Note: the PDK is modified. The flow below ran on ASAP7 with modified .lib files, in which the cells' delays, pin capacitances and power were randomly rescaled. The results are therefore not those of the original ASAP7. The other PDK files (.lef, .gds, wire RC) are unchanged.

<file path="src/rtl/alu_iter.sv">
// Iterative execute unit: single-cycle logic/arith ops, shifts at 1 bit per cycle.
// Latency: 1 edge for non-shift ops, N+1 edges for shift amount N>0; result held until out_ready.
module alu_iter #(
    parameter int WIDTH   = 32,
    parameter int SHAMT_W = $clog2(WIDTH)
) (
    input  logic               clk,
    input  logic               reset_n,
    input  logic               flush,
    input  logic               in_valid,
    output logic               in_ready,
    input  logic [3:0]         alu_control,
    input  logic [WIDTH-1:0]   a,
    input  logic [WIDTH-1:0]   b,
    output logic               out_valid,
    input  logic               out_ready,
    output logic [WIDTH-1:0]   result,
    output logic               zero,
    output logic               illegal
);

    typedef enum logic [1:0] {S_IDLE, S_SHIFT, S_DONE} state_t;

    localparam logic [3:0] OP_ADD  = 4'd0;
    localparam logic [3:0] OP_SUB  = 4'd1;
    localparam logic [3:0] OP_AND  = 4'd2;
    localparam logic [3:0] OP_OR   = 4'd3;
    localparam logic [3:0] OP_XOR  = 4'd4;
    localparam logic [3:0] OP_SLT  = 4'd5;
    localparam logic [3:0] OP_SLTU = 4'd6;
    localparam logic [3:0] OP_SLL  = 4'd7;
    localparam logic [3:0] OP_SRL  = 4'd8;
    localparam logic [3:0] OP_SRA  = 4'd9;

    state_t               state_q, state_d;
    logic [WIDTH-1:0]     acc_q, acc_d;
    logic [SHAMT_W-1:0]   cnt_q, cnt_d;
    logic [3:0]           op_q, op_d;
    logic                 illegal_q, illegal_d;

    // acc doubles as the shift register and the held result.
    always_comb begin
        state_d   = state_q;
        acc_d     = acc_q;
        cnt_d     = cnt_q;
        op_d      = op_q;
        illegal_d = illegal_q;
        if (flush) begin
            state_d = S_IDLE;
        end else begin
            case (state_q)
                S_IDLE: begin
                    if (in_valid) begin
                        op_d      = alu_control;
                        illegal_d = 1'b0;
                        state_d   = S_DONE;
                        case (alu_control)
                            OP_ADD:  acc_d = a + b;
                            OP_SUB:  acc_d = a - b;
                            OP_AND:  acc_d = a & b;
                            OP_OR:   acc_d = a | b;
                            OP_XOR:  acc_d = a ^ b;
                            OP_SLT:  acc_d = {{(WIDTH-1){1'b0}}, ($signed(a) < $signed(b))};
                            OP_SLTU: acc_d = {{(WIDTH-1){1'b0}}, (a < b)};
                            OP_SLL, OP_SRL, OP_SRA: begin
                                acc_d = a;
                                cnt_d = b[SHAMT_W-1:0];
                                if (b[SHAMT_W-1:0] != '0) begin
                                    state_d = S_SHIFT;
                                end
                            end
                            default: begin
                                acc_d     = '0;
                                illegal_d = 1'b1;
                            end
                        endcase
                    end
                end
                S_SHIFT: begin
                    case (op_q)
                        OP_SLL:  acc_d = {acc_q[WIDTH-2:0], 1'b0};
                        OP_SRL:  acc_d = {1'b0, acc_q[WIDTH-1:1]};
                        default: acc_d = {acc_q[WIDTH-1], acc_q[WIDTH-1:1]};
                    endcase
                    cnt_d = cnt_q - SHAMT_W'(1);
                    if (cnt_q == SHAMT_W'(1)) begin
                        state_d = S_DONE;
                    end
                end
                S_DONE: begin
                    if (out_ready) begin
                        state_d = S_IDLE;
                    end
                end
                default: state_d = S_IDLE;
            endcase
        end
    end

    always_ff @(posedge clk or negedge reset_n) begin
        if (!reset_n) begin
            state_q   <= S_IDLE;
            acc_q     <= '0;
            cnt_q     <= '0;
            op_q      <= '0;
            illegal_q <= 1'b0;
        end else begin
            state_q   <= state_d;
            acc_q     <= acc_d;
            cnt_q     <= cnt_d;
            op_q      <= op_d;
            illegal_q <= illegal_d;
        end
    end

    assign in_ready  = (state_q == S_IDLE);
    assign out_valid = (state_q == S_DONE);
    assign result    = acc_q;
    assign zero      = (acc_q == '0);
    assign illegal   = illegal_q;

endmodule

</file>
<file path="config.mk">
export PLATFORM = asap7
export DESIGN_NAME = alu_iter
export DESIGN_NICKNAME = d
export VERILOG_FILES = /design/src/rtl/alu_iter.sv
export SDC_FILE = /design/constraint.sdc
export NUM_CORES = 1
export LEC_CHECK = 0
export BC_NLDM_LIB_FILES = /design/modified/asap7sc7p5t_AO_RVT_FF_nldm_211120.lib /design/modified/asap7sc7p5t_INVBUF_RVT_FF_nldm_220122.lib /design/modified/asap7sc7p5t_OA_RVT_FF_nldm_211120.lib /design/modified/asap7sc7p5t_SIMPLE_RVT_FF_nldm_211120.lib /design/modified/asap7sc7p5t_SEQ_RVT_FF_nldm_220123.lib
export BUFFER_PORTS_ARGS = -buffer_cell BUFx2_ASAP7_75t_R
export CORE_ASPECT_RATIO = 2
export CORE_MARGIN = 1.2
export CORE_UTILIZATION = 45
export CORNER = BC
export CTS_BUF_LIST = BUFx8_ASAP7_75t_R
export DETAILED_ROUTE_END_ITERATION = 10
export PLACE_DENSITY_LB_ADDON = 0.2
export RECOVER_POWER = 25
export SLEW_MARGIN = 20
export SYNTH_ARGS = -nofsm -noshare
export SYNTH_HDL_FRONTEND = slang
export SYNTH_SLANG_ARGS = --single-unit
</file>
<file path="constraint.sdc">
# times in ps, capacitances in fF
create_clock -name clk -period 665 [get_ports clk]
set_clock_uncertainty 20 [all_clocks]
set_input_delay 99.75 -clock clk [delete_from_list [all_inputs] [get_ports clk]]
set_output_delay 99.75 -clock clk [all_outputs]
set_load 0.5 [all_outputs]
</file>
<file path="asap7_excerpts/config.mk">
# Some lines of asap7/config.mk
# A value set with ?= is a default, which the design's own settings replace.
export DONT_USE_CELLS          = *x1p*_ASAP7* *xp*_ASAP7*
export DONT_USE_CELLS          += SDF* ICG*
export MIN_ROUTING_LAYER       ?= M2
export MIN_CLK_ROUTING_LAYER   ?= M4
export MAX_ROUTING_LAYER       ?= M7
</file>
<file path="asap7_excerpts/tech.lef">
# Some lines of asap7/lef/asap7_tech_1x_201209.lef
LAYER M1
  TYPE ROUTING ;
  DIRECTION VERTICAL ;
  PITCH 0.036 ;
  WIDTH 0.018 ;
END M1
LAYER M2
  TYPE ROUTING ;
  DIRECTION HORIZONTAL ;
  WIDTH 0.018 ;
  PITCH 0.045 0.036 ;
END M2
LAYER M3
  TYPE ROUTING ;
  DIRECTION VERTICAL ;
  PITCH 0.036 ;
  WIDTH 0.018 ;
END M3
LAYER M4
  TYPE ROUTING ;
  DIRECTION HORIZONTAL ;
  PITCH 0.048 ;
  WIDTH 0.024 ;
END M4
LAYER M5
  TYPE ROUTING ;
  DIRECTION VERTICAL ;
  PITCH 0.048 ;
  WIDTH 0.024 ;
END M5
LAYER M6
  TYPE ROUTING ;
  DIRECTION HORIZONTAL ;
  PITCH 0.064 ;
  WIDTH 0.032 ;
END M6
LAYER M7
  TYPE ROUTING ;
  DIRECTION VERTICAL ;
  PITCH 0.064 ;
  WIDTH 0.032 ;
  TYPE ROUTING ;
  DIRECTION VERTICAL ;
END M7
# Some lines of asap7/lef/asap7sc7p5t_28_R_1x_220121a.lef
SITE asap7sc7p5t
  CLASS CORE ;
  SIZE 0.054 BY 0.270 ;
END asap7sc7p5t
</file>
<file path="asap7_excerpts/setRC.tcl">
# Some lines of asap7/setRC.tcl
# kohm/um and fF/um, for estimates until the routed wires are extracted.
set_layer_rc -layer M2 -resistance 4.62311E-02 -capacitance 1.84542E-01
set_layer_rc -layer M3 -resistance 3.63251E-02 -capacitance 1.53955E-01
set_layer_rc -layer M4 -resistance 2.03083E-02 -capacitance 1.89434E-01
set_layer_rc -layer M5 -resistance 1.93005E-02 -capacitance 1.71593E-01
set_layer_rc -layer M6 -resistance 1.18619E-02 -capacitance 1.76146E-01
set_layer_rc -layer M7 -resistance 1.25311E-02 -capacitance 1.47030E-01
set_wire_rc -signal -resistance 3.23151E-02 -capacitance 1.73323E-01
set_wire_rc -clock -resistance 5.13971E-02 -capacitance 1.44549E-01
</file>
<file path="asap7_excerpts/modified/cells.lib">
/* modified .lib: these are not the original PDK's values */
/* An excerpt, not the whole library; the values are the modified ones that the flow read. It holds,
   for a selection of cell families, the type with the most total area after synthesis of run 1.
   Some cells of the worst setup path after layout of run 1 are included. Some of that path's arcs
   have their delay table, with only the index points near the path's slews and loads. Where several
   tables fit an arc's edges, the slowest sets its delay; tables that set no delay on this path are
   left out. Further tables are examples, with their first few index points only. All files have the
   units and conditions of the first. Everything else is left out. */
/* /design/modified/asap7sc7p5t_AO_RVT_FF_nldm_211120.lib (modified) */
library (asap7sc7p5t_AO_RVT_FF_nldm_211120) {
  delay_model : table_lookup;
  capacitive_load_unit (1,ff);
  leakage_power_unit : "1pW";
  time_unit : "1ps";
  voltage_unit : "1V";
  nom_voltage : 0.77;
  lu_table_template (delay_template_7x7_x1) {
    variable_1 : input_net_transition;
    variable_2 : total_output_net_capacitance;
  }
  power_lut_template (power_template_7x7_x1) {
    variable_1 : input_transition_time;
    variable_2 : total_output_net_capacitance;
  }
  cell (AO21x1_ASAP7_75t_R) {
    area : 0.08748;
    leakage_power () {
      value : 93.4972;
    }
    pin (Y) {
      direction : output;
      function : "(A1 * A2) + (B)";
      max_capacitance : 46.08;
      internal_power () {
        related_pin : "B";
        when : "(!A1 * !A2)";
        rise_power (power_template_7x7_x1) {
          index_1 ("5, 10");
          index_2 ("0.72, 1.44, 2.88");
          values ( \
            "0.100896, 0.105643, 0.109759", \
            "0.0960514, 0.0999572, 0.104218" \
          );
        }
      }
    }
    pin (A1) {
      direction : input;
      capacitance : 0.502206;
    }
    pin (A2) {
      direction : input;
      capacitance : 0.51368;
    }
    pin (B) {
      direction : input;
      capacitance : 0.513915;
    }
  }
  cell (AO221x1_ASAP7_75t_R) {
    area : 0.1458;
    pin (Y) {
      direction : output;
      function : "(A1 * A2) + (B1 * B2) + (C)";
      max_capacitance : 46.08;
      timing () {
        related_pin : "B1";
        timing_sense : positive_unate;
        timing_type : combinational;
        when : "(A1 * !A2 * B2 * !C)";
        cell_fall (delay_template_7x7_x1) {
          index_1 ("20, 40, 80");
          index_2 ("0.72, 1.44, 2.88");
          values ( \
            "42.9782, 47.7149, 55.6516", \
            "51.3887, 56.21, 64.4159", \
            "63.059, 68.0658, 76.2672" \
          );
        }
      }
    }
    pin (A1) {
      direction : input;
      capacitance : 0.424762;
    }
    pin (A2) {
      direction : input;
      capacitance : 0.397072;
    }
    pin (B1) {
      direction : input;
      capacitance : 0.462052;
    }
    pin (B2) {
      direction : input;
      capacitance : 0.435445;
    }
    pin (C) {
      direction : input;
      capacitance : 0.432874;
    }
  }
}
/* /design/modified/asap7sc7p5t_INVBUF_RVT_FF_nldm_220122.lib (modified) */
library (asap7sc7p5t_INVBUF_RVT_FF_nldm_211120) {
  lu_table_template (delay_template_7x7_x1) {
    variable_1 : input_net_transition;
    variable_2 : total_output_net_capacitance;
  }
  cell (BUFx2_ASAP7_75t_R) {
    area : 0.0729;
    leakage_power () {
      value : 139.166;
    }
    pin (Y) {
      direction : output;
      function : "A";
      max_capacitance : 92.16;
      timing () {
        related_pin : "A";
        timing_sense : positive_unate;
        timing_type : combinational;
        cell_rise (delay_template_7x7_x1) {
          index_1 ("5, 10, 20");
          index_2 ("1.44, 2.88");
          values ( \
            "13.4747, 15.9031", \
            "15.0938, 17.516", \
            "17.9631, 20.3702" \
          );
        }
      }
    }
    pin (A) {
      direction : input;
      capacitance : 0.634746;
    }
  }
  cell (INVx1_ASAP7_75t_R) {
    area : 0.04374;
    leakage_power () {
      value : 56.426;
    }
    pin (Y) {
      direction : output;
      function : "!A";
      max_capacitance : 46.08;
      timing () {
        related_pin : "A";
        timing_sense : negative_unate;
        timing_type : combinational;
        cell_fall (delay_template_7x7_x1) {
          index_1 ("5, 10, 20");
          index_2 ("1.44, 2.88, 5.76");
          values ( \
            "11.2267, 17.1237, 28.8626", \
            "13.9686, 20.0107, 31.6353", \
            "17.882, 25.2717, 37.3986" \
          );
        }
      }
    }
    pin (A) {
      direction : input;
      capacitance : 0.594833;
    }
  }
}
/* /design/modified/asap7sc7p5t_OA_RVT_FF_nldm_211120.lib (modified) */
library (asap7sc7p5t_OA_RVT_FF_nldm_211120) {
  lu_table_template (delay_template_7x7_x1) {
    variable_1 : input_net_transition;
    variable_2 : total_output_net_capacitance;
  }
  cell (OA211x2_ASAP7_75t_R) {
    area : 0.11664;
    leakage_power () {
      value : 168.101;
    }
    pin (Y) {
      direction : output;
      function : "(A1 * B * C) + (A2 * B * C)";
      max_capacitance : 92.16;
    }
    pin (A1) {
      direction : input;
      capacitance : 0.443756;
    }
    pin (A2) {
      direction : input;
      capacitance : 0.467744;
    }
    pin (B) {
      direction : input;
      capacitance : 0.358354;
    }
    pin (C) {
      direction : input;
      capacitance : 0.366754;
    }
  }
  cell (OAI21x1_ASAP7_75t_R) {
    area : 0.11664;
    pin (Y) {
      direction : output;
      function : "(!A1 * !A2) + (!B)";
      max_capacitance : 46.08;
      timing () {
        related_pin : "A1";
        timing_sense : negative_unate;
        timing_type : combinational;
        cell_fall (delay_template_7x7_x1) {
          index_1 ("10, 20");
          index_2 ("1.44, 2.88");
          values ( \
            "9.26974, 12.6821", \
            "10.7228, 14.6118" \
          );
        }
      }
    }
    pin (A1) {
      direction : input;
      capacitance : 1.01615;
    }
    pin (A2) {
      direction : input;
      capacitance : 0.884714;
    }
    pin (B) {
      direction : input;
      capacitance : 1.13069;
    }
  }
}
/* /design/modified/asap7sc7p5t_SIMPLE_RVT_FF_nldm_211120.lib (modified) */
library (asap7sc7p5t_SIMPLE_RVT_FF_nldm_250407) {
  lu_table_template (delay_template_7x7) {
    variable_1 : input_net_transition;
    variable_2 : total_output_net_capacitance;
  }
  power_lut_template (power_template_7x7) {
    variable_1 : input_transition_time;
    variable_2 : total_output_net_capacitance;
  }
  cell (AND2x2_ASAP7_75t_R) {
    area : 0.08748;
    cell_leakage_power : 148.051;
    leakage_power () {
      value : 148.051;
    }
    pin (Y) {
      direction : output;
      function : "(A * B)";
      max_capacitance : 92.16;
      timing () {
        related_pin : "A";
        timing_sense : positive_unate;
        timing_type : combinational;
        cell_rise (delay_template_7x7) {
          index_1 ("5, 10");
          index_2 ("1.44, 2.88, 5.76");
          values ( \
            "20.6703, 24.2097, 30.3151", \
            "22.05, 25.586, 31.6834" \
          );
        }
      }
      internal_power () {
        related_pin : "B";
        rise_power (power_template_7x7) {
          index_1 ("5, 10");
          index_2 ("1.44, 2.88, 5.76");
          values ( \
            "0.490853, 0.507244, 0.523021", \
            "0.483431, 0.497758, 0.515131" \
          );
        }
      }
    }
    pin (A) {
      direction : input;
      capacitance : 0.492008;
    }
    pin (B) {
      direction : input;
      capacitance : 0.502;
    }
  }
  cell (FAx1_ASAP7_75t_R) {
    area : 0.20412;
    pin (CON) {
      direction : output;
      function : "(!A * !B) + (!A * !CI) + (!B * !CI)";
      max_capacitance : 46.08;
      timing () {
        related_pin : "CI";
        timing_sense : negative_unate;
        timing_type : combinational;
        when : "(A * !B)";
        cell_fall (delay_template_7x7) {
          index_1 ("10, 20, 40");
          index_2 ("0.72, 1.44");
          values ( \
            "24.2553, 30.2299", \
            "29.9231, 36.0865", \
            "37.5508, 45.6754" \
          );
        }
      }
    }
    pin (SN) {
      direction : output;
      function : "(A * B * !CI) + (A * !B * CI) + (!A * B * CI) + (!A * !B * !CI)";
      max_capacitance : 46.08;
    }
    pin (A) {
      direction : input;
      capacitance : 2.08415;
    }
    pin (B) {
      direction : input;
      capacitance : 2.28682;
    }
    pin (CI) {
      direction : input;
      capacitance : 1.68432;
    }
  }
  cell (MAJx2_ASAP7_75t_R) {
    area : 0.13122;
    cell_leakage_power : 120.469;
    leakage_power () {
      value : 120.469;
    }
    pin (Y) {
      direction : output;
      function : "(A * B) + (A * C) + (B * C)";
      max_capacitance : 92.16;
    }
    pin (A) {
      direction : input;
      capacitance : 0.673291;
    }
    pin (B) {
      direction : input;
      capacitance : 1.27571;
    }
    pin (C) {
      direction : input;
      capacitance : 1.0986;
    }
  }
  cell (NAND2x1_ASAP7_75t_R) {
    area : 0.08748;
    cell_leakage_power : 75.2135;
    leakage_power () {
      value : 75.2135;
    }
    pin (Y) {
      direction : output;
      function : "(!A) + (!B)";
      max_capacitance : 46.08;
      timing () {
        related_pin : "A";
        timing_sense : negative_unate;
        timing_type : combinational;
        cell_rise (delay_template_7x7) {
          index_1 ("5, 10, 20, 40");
          index_2 ("0.72, 1.44");
          values ( \
            "9.07328, 11.4159", \
            "10.991, 13.3476", \
            "14.3843, 17.1884", \
            "19.2962, 22.8999" \
          );
        }
      }
    }
    pin (A) {
      direction : input;
      capacitance : 1.13293;
    }
    pin (B) {
      direction : input;
      capacitance : 1.13458;
    }
  }
  cell (NOR2x1_ASAP7_75t_R) {
    area : 0.08748;
    cell_leakage_power : 61.4697;
    leakage_power () {
      value : 61.4697;
    }
    pin (Y) {
      direction : output;
      function : "(!A * !B)";
      max_capacitance : 46.08;
      timing () {
        related_pin : "A";
        timing_sense : negative_unate;
        timing_type : combinational;
        cell_rise (delay_template_7x7) {
          index_1 ("5, 10");
          index_2 ("0.72, 1.44, 2.88");
          values ( \
            "8.92376, 11.4083, 16.2677", \
            "10.5267, 13.0905, 17.9742" \
          );
        }
      }
    }
    pin (A) {
      direction : input;
      capacitance : 1.23107;
    }
    pin (B) {
      direction : input;
      capacitance : 1.24773;
    }
  }
  cell (OR2x2_ASAP7_75t_R) {
    area : 0.08748;
    cell_leakage_power : 178.354;
    leakage_power () {
      value : 178.354;
    }
    pin (Y) {
      direction : output;
      function : "(A) + (B)";
      max_capacitance : 92.16;
    }
    pin (A) {
      direction : input;
      capacitance : 0.568378;
    }
    pin (B) {
      direction : input;
      capacitance : 0.566322;
    }
  }
  cell (OR3x1_ASAP7_75t_R) {
    area : 0.08748;
    pin (Y) {
      direction : output;
      function : "(A) + (B) + (C)";
      max_capacitance : 46.08;
      timing () {
        related_pin : "A";
        timing_sense : positive_unate;
        timing_type : combinational;
        cell_fall (delay_template_7x7) {
          index_1 ("10, 20, 40, 80");
          index_2 ("0.72, 1.44, 2.88, 5.76");
          values ( \
            "38.0766, 43.1351, 51.5691, 66.2019", \
            "43.7164, 48.7708, 57.2052, 71.8441", \
            "52.5357, 57.7615, 66.4132, 81.3487", \
            "65.6487, 70.9802, 79.6934, 94.6884" \
          );
        }
      }
    }
    pin (A) {
      direction : input;
      capacitance : 0.647158;
    }
    pin (B) {
      direction : input;
      capacitance : 0.607055;
    }
    pin (C) {
      direction : input;
      capacitance : 0.639805;
    }
  }
  cell (TIEHIx1_ASAP7_75t_R) {
    area : 0.04374;
    cell_leakage_power : 0.830252;
    leakage_power () {
      value : 0.830252;
    }
    pin (H) {
      direction : output;
      function : "1";
    }
  }
  cell (XOR2x2_ASAP7_75t_R) {
    area : 0.16038;
    cell_leakage_power : 134.062;
    leakage_power () {
      value : 134.062;
    }
    pin (Y) {
      direction : output;
      function : "(A * !B) + (!A * B)";
      max_capacitance : 92.16;
      timing () {
        related_pin : "A";
        timing_sense : non_unate;
        timing_type : combinational;
        cell_rise (delay_template_7x7) {
          index_1 ("5, 10");
          index_2 ("1.44, 2.88, 5.76");
          values ( \
            "43.6559, 48.5417, 56.8589", \
            "46.4289, 51.3226, 59.6381" \
          );
        }
      }
    }
    pin (A) {
      direction : input;
      capacitance : 0.786703;
    }
    pin (B) {
      direction : input;
      capacitance : 0.854575;
    }
  }
}
/* /design/modified/asap7sc7p5t_SEQ_RVT_FF_nldm_220123.lib (modified) */
library (asap7sc7p5t_SEQ_RVT_FF_nldm_220123) {
  lu_table_template (delay_template_7x7) {
    variable_1 : input_net_transition;
    variable_2 : total_output_net_capacitance;
  }
  power_lut_template (passive_power_template_7x1) {
    variable_1 : input_transition_time;
  }
  cell (DFFASRHQNx1_ASAP7_75t_R) {
    area : 0.37908;
    leakage_power () {
      value : 162.07;
    }
    pin (QN) {
      direction : output;
      function : "IQN";
      max_capacitance : 46.08;
      timing () {
        related_pin : "CLK";
        timing_sense : non_unate;
        timing_type : rising_edge;
        cell_rise (delay_template_7x7) {
          index_1 ("5, 10");
          index_2 ("0.72, 1.44");
          values ( \
            "70.5628, 77.3088", \
            "73.4567, 80.2219" \
          );
        }
      }
    }
    pin (CLK) {
      direction : input;
      capacitance : 0.422648;
      internal_power () {
        when : "(!D * !RESETN * !SETN * !QN)";
        rise_power (passive_power_template_7x1) {
          index_1 ("5, 10");
          values ( \
            "0.297705, 0.293397" \
          );
        }
      }
    }
    pin (D) {
      direction : input;
      capacitance : 0.52368;
    }
    pin (RESETN) {
      direction : input;
      capacitance : 0.674444;
    }
    pin (SETN) {
      direction : input;
      capacitance : 0.978146;
    }
    ff (IQN,IQNN) {
      clear : "!SETN";
      clocked_on : "CLK";
      next_state : "!D";
      preset : "!RESETN";
    }
  }
}
</file>
Results with the modified .lib:
After elaboration in Yosys (flattened, before gate mapping)
Index checks and enable logic that the tools add are counted.
{"block": "totals", "ff_bits": 44, "out_inout_bits": 36, "in_bits": 73}
{"block": "op_classes", "eq_ne": 20, "addsub": 3, "n_lt_le_gt_ge": 2, "n_bitwise": 4, "reduce_logical": 12, "n_mux": 15}
{"cell": "one-hot mux 32 bit (8 select lines)", "count": 1}
{"cell": "one-hot mux 32 bit (2 select lines)", "count": 2}
{"cell": "less-than comparator 32 bit", "count": 2}
{"cell": "adder 32 bit", "count": 1}
{"cell": "bitwise AND 32 bit", "count": 1}
{"cell": "logical NOT 32 bit", "count": 1}
{"cell": "2-to-1 mux 32 bit", "count": 1}
{"cell": "OR 32 bit", "count": 1}
{"cell": "subtractor 32 bit", "count": 1}
{"cell": "bitwise XOR 32 bit", "count": 1}
{"cell": "== test 4 x 3 -> 1 bit, second input constant", "count": 5}
{"cell": "== test 4 bit, second input constant", "count": 3}
{"cell": "2-to-1 mux 2 bit", "count": 6}
{"cell": "2-to-1 mux 5 bit", "count": 2}
{"cell": "one-hot mux 5 bit (2 select lines)", "count": 1}
{"cell": "OR reduction 10 bit", "count": 1}
{"cell": "AND reduction 3 bit", "count": 3}
{"cell": "== test 4 x 2 -> 1 bit, second input constant", "count": 2}
{"cell": "AND reduction 4 bit", "count": 2}
{"cell": "inequality test 3 bit, second input constant", "count": 2}
{"cell": "one-hot mux 2 bit (3 select lines)", "count": 1}
{"cell": "== test 5 x 1 -> 1 bit, second input constant", "count": 1}
{"cell": "nonzero test 5 bit", "count": 1}
{"cell": "subtractor 5 x 1 -> 5 bit, second input constant", "count": 1}
{"cell": "13 further kinds", "count": 13}

Logic depth before layout (Yosys ltp)
Gate-level depths: netlist of run 1.
{"block": "logic_depth", "word_depth": 6, "depth_mapped": 16, "mapped_depth_nobuf": 16}

Worst setup path before layout of run 1
Ideal clock, no wire load.
{"block": "synth_path", "path_type": "in2reg", "start": "in a[0]", "end": "reg acc_q[31], in the netlist result[31]", "t_arrival_ps": 600.2, "setup_slack_ps": 17.0, "setup_time_ps": 27.8, "stages": 16, "path_cell_list": "BUFx2 OR3x1 AO221x1 AOI21x1 OA31x2 OA21x2 OA21x2 OA21x2 OAI21x1 NAND2x1 AO22x1 FAx1 AO221x1 AO221x1 AO221x1 BUFx2"}
{"block": "synth_via", "elab_chain_cells": 4, "word_cells_on_any_way": 5, "classes_between": "add/sub (2); mux (3)"}
{"element": "start: declaration", "line_no": "13", "source": "input logic [WIDTH-1:0] a,"}
{"element": "subtractor 32 bit or adder 32 bit (tied branches)", "line_no": "59, 58"}
{"element": "one-hot mux 32 bit (8 select lines) *", "line_no": "57", "source": "case (alu_control)"}
{"element": "2-to-1 mux 32 bit *", "line_no": "53", "source": "if (in_valid) begin"}
{"element": "one-hot mux 32 bit (2 select lines) *", "line_no": "51", "source": "case (state_q)"}
{"element": "end signal: assignment", "line_no": "103", "source": "acc_q <= '0;"}
{"element": "end signal: assignment", "line_no": "109", "source": "acc_q <= acc_d;"}
{"element": "end: declaration", "line_no": "36", "source": "logic [WIDTH-1:0] acc_q, acc_d;"}
Every way passes the cells marked *; elsewhere a longest branch is shown, timed or not. The select of a mux whose other input is x is not followed.
A chain may end at the register's enable or synchronous reset.

Final worst setup path of run 1
{"block": "layout_path", "start": "in b[0]", "end": "reg acc_q[31], in the netlist result[31]"}
{"block": "layout_via", "elab_chain_cells": 4, "word_cells_on_any_way": 5, "classes_between": "add/sub (2); mux (3)"}
{"element": "start: declaration", "line_no": "14", "source": "input logic [WIDTH-1:0] b,"}
{"element": "subtractor 32 bit or adder 32 bit (tied branches)", "line_no": "59, 58"}
{"element": "one-hot mux 32 bit (8 select lines) *", "line_no": "57"}
{"element": "2-to-1 mux 32 bit *", "line_no": "53"}
{"element": "one-hot mux 32 bit (2 select lines) *", "line_no": "51"}
Marked as above.

Cells and area after synthesis of run 1, for the excerpt's cell types
{"lib_cell": "DFFASRHQNx1", "count": 44, "area_um2": 16.680}
{"lib_cell": "AO21x1", "count": 161, "area_um2": 14.084}
{"lib_cell": "AND2x2", "count": 94, "area_um2": 8.223}
{"lib_cell": "OA211x2", "count": 60, "area_um2": 6.998}
{"lib_cell": "MAJx2", "count": 52, "area_um2": 6.823}
{"lib_cell": "BUFx2", "count": 75, "area_um2": 5.468}
{"lib_cell": "XOR2x2", "count": 34, "area_um2": 5.453}
{"lib_cell": "INVx1", "count": 114, "area_um2": 4.986}
{"lib_cell": "AO221x1", "count": 33, "area_um2": 4.811}
{"lib_cell": "NAND2x1", "count": 45, "area_um2": 3.937}
{"lib_cell": "OR2x2", "count": 37, "area_um2": 3.237}
{"lib_cell": "NOR2x1", "count": 27, "area_um2": 2.362}
{"lib_cell": "OR3x1", "count": 26, "area_um2": 2.274}
{"lib_cell": "OAI21x1", "count": 13, "area_um2": 1.516}
{"lib_cell": "FAx1", "count": 3, "area_um2": 0.612}
{"lib_cell": "TIEHIx1", "count": 1, "area_um2": 0.044}
{"lib_cell": "types not in the excerpt (22)", "count": 281, "area_um2": 34.292}
{"lib_cell": "all cells", "count": 1100, "area_um2": 121.801}

Worst setup path after layout of run 1, arc by arc
With extracted wires. A load is pins plus wire; the timer also models wire resistance, so a delay can differ from the table's value at that load.
{"block": "layout_launch", "path_type": "in2reg", "input_arrival_ps": 99.8}
{"lib_cell": "BUFx2", "arc": "A->Y", "edges": "rise->rise", "wire_delay_in_ps": 0.1, "input_transition_ps": 0.2, "output_load_fF": 1.93, "cell_delay_ps": 12.6, "t_out_ps": 112.4}
{"lib_cell": "INVx1", "arc": "A->Y", "edges": "rise->fall", "wire_delay_in_ps": 0.3, "input_transition_ps": 9.6, "output_load_fF": 3.17, "cell_delay_ps": 20.7, "t_out_ps": 133.4}
{"lib_cell": "OR3x1", "arc": "A->Y", "edges": "fall->fall", "wire_delay_in_ps": 0.5, "input_transition_ps": 32.0, "output_load_fF": 1.65, "cell_delay_ps": 55.4, "t_out_ps": 189.3}
{"lib_cell": "AO221x1", "arc": "B1->Y", "edges": "fall->fall", "wire_delay_in_ps": 0.2, "input_transition_ps": 27.3, "output_load_fF": 1.12, "cell_delay_ps": 48.7, "t_out_ps": 238.1}
{"lib_cell": "AOI21x1", "arc": "A1->Y", "edges": "fall->rise", "wire_delay_in_ps": 0.1, "input_transition_ps": 21.0, "output_load_fF": 2.10, "cell_delay_ps": 26.1, "t_out_ps": 264.4}
{"lib_cell": "OA31x2", "arc": "A3->Y", "edges": "rise->rise", "wire_delay_in_ps": 0.2, "input_transition_ps": 35.8, "output_load_fF": 2.02, "cell_delay_ps": 30.4, "t_out_ps": 294.9}
{"lib_cell": "OA21x2", "arc": "A1->Y", "edges": "rise->rise", "wire_delay_in_ps": 0.2, "input_transition_ps": 13.1, "output_load_fF": 4.08, "cell_delay_ps": 25.2, "t_out_ps": 320.3}
{"lib_cell": "OA21x2", "arc": "A2->Y", "edges": "rise->rise", "wire_delay_in_ps": 0.6, "input_transition_ps": 19.2, "output_load_fF": 1.73, "cell_delay_ps": 22.1, "t_out_ps": 343.0}
{"lib_cell": "OA21x2", "arc": "A2->Y", "edges": "rise->rise", "wire_delay_in_ps": 0.2, "input_transition_ps": 11.3, "output_load_fF": 3.45, "cell_delay_ps": 22.8, "t_out_ps": 366.0}
{"lib_cell": "OAI21x1", "arc": "A1->Y", "edges": "rise->fall", "wire_delay_in_ps": 0.5, "input_transition_ps": 16.8, "output_load_fF": 1.84, "cell_delay_ps": 11.2, "t_out_ps": 377.7}
{"lib_cell": "NAND2x1", "arc": "A->Y", "edges": "fall->rise", "wire_delay_in_ps": 0.1, "input_transition_ps": 16.6, "output_load_fF": 0.49, "cell_delay_ps": 12.4, "t_out_ps": 390.2}
{"lib_cell": "AO22x1", "arc": "B1->Y", "edges": "rise->rise", "wire_delay_in_ps": 0.0, "input_transition_ps": 13.0, "output_load_fF": 1.83, "cell_delay_ps": 37.6, "t_out_ps": 427.8}
{"lib_cell": "FAx1", "arc": "CI->CON", "edges": "rise->fall", "wire_delay_in_ps": 0.1, "input_transition_ps": 29.5, "output_load_fF": 0.66, "cell_delay_ps": 32.9, "t_out_ps": 460.9}
{"lib_cell": "FAx1", "arc": "CON->SN", "edges": "fall->rise", "wire_delay_in_ps": 0.0, "input_transition_ps": 42.7, "output_load_fF": 0.52, "cell_delay_ps": 30.7, "t_out_ps": 491.6}
{"lib_cell": "AO221x1", "arc": "A1->Y", "edges": "rise->rise", "wire_delay_in_ps": 0.0, "input_transition_ps": 47.0, "output_load_fF": 0.51, "cell_delay_ps": 55.9, "t_out_ps": 547.6}
{"lib_cell": "AO221x1", "arc": "C->Y", "edges": "rise->rise", "wire_delay_in_ps": 0.0, "input_transition_ps": 17.5, "output_load_fF": 0.52, "cell_delay_ps": 31.0, "t_out_ps": 578.6}
{"lib_cell": "AO221x1", "arc": "A2->Y", "edges": "rise->rise", "wire_delay_in_ps": 0.0, "input_transition_ps": 18.0, "output_load_fF": 0.61, "cell_delay_ps": 40.8, "t_out_ps": 619.5}
{"block": "layout_path_end", "t_arrival_ps": 619.5, "t_required_ps": 658.6, "setup_slack_ps": 39.1}

Results with the modified .lib:
==> out/results.ini, run 1 <==
[layout]
final_area_sq_um=134
n_antenna_cell=0
drive_above_1_share=0.431
finalNetCount=1282
fillers=1578
area_delta_synth_final_pct=10.1

[worst_setup_path]
cp-end-kind=register
worstPathMaxFanout=5
crit_type=in2reg
start_kind=input port
critPathTopFamily=compound AO/OA/AOI/OAI gates
crit_chain=BUFx2, INVx1, OR3x1, AO221x1, AOI21x1, OA31x2, OA21x2, OA21x2, OA21x2, OAI21x1, NAND2x1, AO22x1, FAx1, AO221x1, AO221x1, AO221x1
slowest_stage=FAx1
critPathBufInv=2
cpPeakStageDelay_ps=64
required_ps=659
cp_common_cell=AO221x1
arrival_ps=620

[clocking]
cts-buffers-inserted=5
cts_resized=0
cts_tree=done
hold_buffers=0
clk_path_buf_depth=2
htreeDepth=2
cts_setup_buffers=0
clk_latency_ps=41
cts_sinks=44
clk_pin_slew_ps=15
clockRootBuffer=BUFx8

[pwr]
vdd.ir_drop.worst_uv=1150
power_leakage_nw=106
p_total_mw=0.558
power.density_nw_per_um2=4160

[timing]
fmax_ghz=1.60
whs_ps=26.5
fin_crit_ps=626
hold_viol_final=0
final_max_slew_viol_count=0
setup_viol=0
slew_headroom=0.291
tns_ps=0
finalCritPeriodShare=0.941
tightest_slew_ps=227
rsz0062_at_grt=false

[outcome]
status=complete, no violations

[detailed_routing]
vias=11291
ant_nets=0
via_per_inst=8.21
routedWlPerCell_um=2.65
drt_pass1_iterations=4
drc_errors=0
drt_iter0_drc=304
wl_um=3640

[global_routing]
grt_pass1_wl_um=5430
grt_usage=0.118
grt_max_degree=45
grt_pass1_vias=10078
grt-ovfl-total=0

[flow_run]
drv_cap=0

[synth]
yosysUniqueCellTypes=38
synth_cells=1100
yosysWarnings=1
synth_seq_cells=44
ys.flop_type=DFFASRHQNx1
synth.avg_cell_area_sq_um=0.111
yosys.area.top_type=DFFASRHQNx1
synth_area_leaders=DFFASRHQNx1 14%, AO21x1 12%, AND2x2 6.8%, OA211x2 5.7%, OA21x2 5.6%
netlist.area_leader.share=0.137
syn_area_sq_um=122
ys_seq_area_frac=0.137
async_flop_share=1.00

[die]
dieArea_sq_um=360
fp.dieH_um=25.7
start_util=0.459
rows=85
dieWidth_um=14.0
pin_count=109
core_region_area_sq_um=265

[placed_design]
placed_area_sq_um=133
hpwl_um=2940
port_buffers=108
gp_congestion=0.626

[min_path]
hold_class=in2async

-- state kept, by name, summed over array words and instances, names as in the netlist --
register  cells
illegal       1
result       32
cnt_q         5
state_q       2
op_q          4
-- cells in the final DEF, fill, tap and decap left out, types with 18 or more instances in the layout --
master / n
AND2x2: 94
TIEHIx1: 44
MAJx2: 52
DFFASRHQNx1: 44
AO21x1: 161
INVx1: 114
OA21x2: 67
AOI22x1: 18
OR3x1: 26
OR2x2: 37
NOR2x1: 27
BUFx2: 108
AO32x1: 32
AND3x1: 38
OA211x2: 60
XOR2x2: 34
AO221x1: 33
BUFx3: 23
AOI21x1: 22
NAND2x1: 45
-- metrics by stage --
step / setup slack [ps] / utilization / cells
floorplan: 17.0 / - / 1143
global placement: 5.94 / 0.502 / 1369
detailed placement: 0.878 / 0.502 / 1369
CTS: 44.9 / 0.506 / 1376
global route: 31.0 / 0.506 / 1376
finish: 39.1 / 0.506 / 1376
-- metal layers --
metal / wire [um] / track usage
M6: 0 / 0
M7: 0 / 0
M5: 106 / 0.0303
M4: 317 / 0.0170
M3: 2090 / 0.286
M2: 1130 / 0.229
-- where the power goes --
group          switching, mW  total (mW)  internal (mW)
registers             0.0365       0.153          0.117
clock network         0.0329      0.0585         0.0256
logic                  0.171       0.346          0.175
-- cells in the mapped netlist, types with 22 or more instances --
| cell | count |
|---|---|
| NOR2x1 | 27 |
| AO221x1 | 33 |
| XOR2x2 | 34 |
| AOI21x1 | 22 |
| NAND2x1 | 45 |
| DFFASRHQNx1 | 44 |
| OR2x2 | 37 |
| OR3x1 | 26 |
| OA21x2 | 67 |
| OA211x2 | 60 |
| MAJx2 | 52 |
| AO21x1 | 161 |
| AO32x1 | 32 |
| AND3x1 | 38 |
| BUFx2 | 75 |
| INVx1 | 114 |
| AND2x2 | 94 |
-- cell families after synthesis --
family,after synthesis,share of synthesized area
simple gates,298,0.220
compound gates,463,0.430
fa+ha+maj,55,0.0610
buf+inv,189,0.0858
other cells,1,0.000359
flops,44,0.137
xor+xnor,50,0.0660
-- cell type report --
cell class | instances | area [sq um] | area share
clock buffer | 5 | 0.875 | 0.00652
clock inverter | 2 | 0.146 | 0.00109
inverter | 114 | 4.99 | 0.0372
multi-input combinational | 866 | 94.6 | 0.706
sequential | 44 | 16.7 | 0.124
tap | 170 | 4.96 | 0.0370
tie | 44 | 1.92 | 0.0144
timing repair buffer | 131 | 9.89 | 0.0737
-- final timing paths --
check                      cells past startpoint        from  slack, ps         end
max in group asynchronous                      1     reset_n        545    cnt_q[4]
hold / removal                                 1     reset_n         27     op_q[1]
setup / recovery                              16        b[0]         39  result[31]
min in group clk                               1    cnt_q[3]         58    cnt_q[3]
hold reg to reg                                1    cnt_q[3]         58    cnt_q[3]
setup reg to reg                               7  state_q[1]        195  result[25]
No activity file was read; power rests on OpenSTA's default activity.
==> run 2, diff against run 1 <==
--- a/config.mk
+++ b/config.mk
@@ -12,6 +12,7 @@
 export CORE_UTILIZATION = 45
 export CORNER = BC
 export CTS_BUF_LIST = BUFx8_ASAP7_75t_R
+export CTS_CLUSTER_SIZE = 24
 export DETAILED_ROUTE_END_ITERATION = 10
 export PLACE_DENSITY_LB_ADDON = 0.2
 export RECOVER_POWER = 25
==> constraint.sdc (replaced) <==
# times in ps, capacitances in fF
create_clock -name clk -period 760 [get_ports clk]
set_clock_uncertainty 20 [all_clocks]
set_input_delay 114 -clock clk [delete_from_list [all_inputs] [get_ports clk]]
set_output_delay 114 -clock clk [all_outputs]
set_load 0.5 [all_outputs]
Results with the modified .lib:
==> run 2 against run 1 <==
Sequential share of layout area rose by 0.11 points. Cell count shrank 0.94%. Power shrank 13%. Global-route usage is 0.12 points lower. Hold slack better by 16 ps. Critical path type unchanged.
==> out/results.ini, run 2 (same netlist as run 1, synthesis figures left out) <==
[die]
rows=85  ; unchanged
dieArea_sq_um=360  ; unchanged
pin_count=109  ; unchanged
dieWidth_um=14.0  ; unchanged
fp.dieH_um=25.7  ; unchanged
start_util=0.459  ; unchanged
core_region_area_sq_um=265  ; unchanged

[global_routing]
grt-ovfl-total=0  ; unchanged
grt_pass1_vias=9791  ; -2.8%
grt_pass1_wl_um=5360  ; -1.2%
grt_usage=0.117  ; -0.00117
grt_max_degree=51  ; +13%

[placed_design]
placed_area_sq_um=132  ; -0.85%
gp_congestion=0.611  ; -2.5%
place_inst=1356  ; -0.95%
hpwl_um=2860  ; -2.8%
port_buffers=108  ; unchanged

[timing]
final_max_slew_viol_count=0  ; unchanged
fmax_ghz=1.49
tightest_slew_ps=226  ; -0.638 ps
hold_viol_final=0  ; unchanged
slew_headroom=0.293  ; +0.00200
rsz0062_at_grt=false
finalCritPeriodShare=0.885
fin_crit_ps=673
setup_viol=0  ; unchanged
tns_ps=0  ; unchanged

[detailed_routing]
wl_m2_um=1130  ; +0.27%
vias=11090  ; -1.8%
ant_nets=0  ; unchanged
dr_wl_m3_um=2090  ; +0.14%
wl_um=3620  ; -0.49%
drt_iter0_drc=285  ; -6.3%
drt_pass1_iterations=4  ; unchanged
drc_errors=0  ; unchanged
routedWlPerCell_um=2.66  ; +0.45%
via_per_inst=8.14  ; -0.84%
wl_m4_um=288  ; -9.1%

[clocking]
htreeDepth=2  ; unchanged
clk_pin_slew_ps=14  ; about the same
clockRootBuffer=BUFx8
cts_resized=0  ; unchanged
cts_tree=done
clk_path_buf_depth=2  ; unchanged
cts_setup_buffers=0  ; unchanged
cts-buffers-inserted=5  ; unchanged
hold_buffers=0  ; unchanged
cts_sinks=44  ; unchanged
clk_latency_ps=40  ; about the same

[layout]
drive_above_1_share=0.425  ; -0.00620
finalNetCount=1269  ; -1.0%
final_area_sq_um=133  ; -0.85%
final_cell_mix=161 x AO21x1, 114 x INVx1, 108 x BUFx2
fin_cells=1363  ; -0.94%
area_delta_synth_final_pct=9.15
largest_reg_flops=32  ; unchanged
final_common_cell=AO21x1
n_antenna_cell=0  ; unchanged

[outcome]
status=complete, no violations

[flow_run]
drv_cap=0  ; unchanged

[worst_setup_path]
arrival_ps=667  ; +47 ps
cp-end-kind=register
start_kind=input port
regToRegSetupSlack_ps=316  ; +121 ps
crit_type=in2reg
worstPathMaxFanout=7  ; +2
required_ps=754  ; +95 ps

[pwr]
power.density_nw_per_um2=3650  ; -12%
power_leakage_nw=104  ; -1.3%
vdd.ir_drop.worst_uv=959  ; -16%

[min_path]
hold_class=in2async

[run 2: cell count changes in the layout (fill, tap and decap cells not counted), sizes merged]
cell	previous run	this run
BUF	136	123
[run 2: area by class of cell]
| cell class | count | area, sq um |
|---|---|---|
| Clock buffer | 5 | 0.875 |
| Clock inverter | 2 | 0.146 |
| Fill cell | 1562 | 132 |
| Inverter | 114 | 4.99 |
| Multi-Input combinational cell | 866 | 94.6 |
| Sequential cell | 44 | 16.7 |
| Tap cell | 170 | 4.96 |
| Tie cell | 44 | 1.92 |
| Timing Repair Buffer | 118 | 8.75 |
[run 2: worst max-delay path, stage by stage]
cell and delay (ps):
BUFx2 18, INVx1 26, OR3x1 56, AO221x1 50, AOI21x1 34, OA31x2 37
OA21x2 28, OA21x2 22, OA21x2 23, OAI21x1 11, NAND2x1 12, AO22x1 38
FAx1 65, AO221x1 56, AO221x1 32, AO221x1 40
[run 2: where the power goes]
group	internal (mW)	switching, mW	total, mW
logic	0.151	0.148	0.300
registers	0.102	0.0316	0.134
clock network	0.0224	0.0295	0.0518
total	0.276	0.209	0.485
[run 2: per-layer routing]
metal,global-route usage,up-vias,share of wire
M4,0.0200,73,0.079
M7,0,-,0
M3,0.287,651,0.58
M6,0,0,0
M2,0.219,6201,0.31
M1,-,4165,-
M5,0.0295,0,0.031
[run 2: worst paths after layout]
path                            startpoint         end  depth (start not counted)
worst max-delay path                  b[0]  result[31]                         16
worst min-delay path               reset_n     op_q[0]                          1
worst max register to register  state_q[1]  result[25]                          8
worst min register to register    cnt_q[3]    cnt_q[3]                          1
max in group asynchronous          reset_n    cnt_q[3]                          1
min in group clk                  cnt_q[3]    cnt_q[3]                          1
[run 2: per-stage QoR]
step	total power, mW	hold WS, ps	setup slack (ps)	util
finish	0.485	42.7	87.0	0.501
global route	0.504	47.8	73.9	0.501
CTS	0.484	50.5	96.1	0.501
detailed placement	0.433	56.4	52.5	0.497
global placement	0.431	57.8	62.0	0.497
floorplan	0.365	51.1	97.7	-
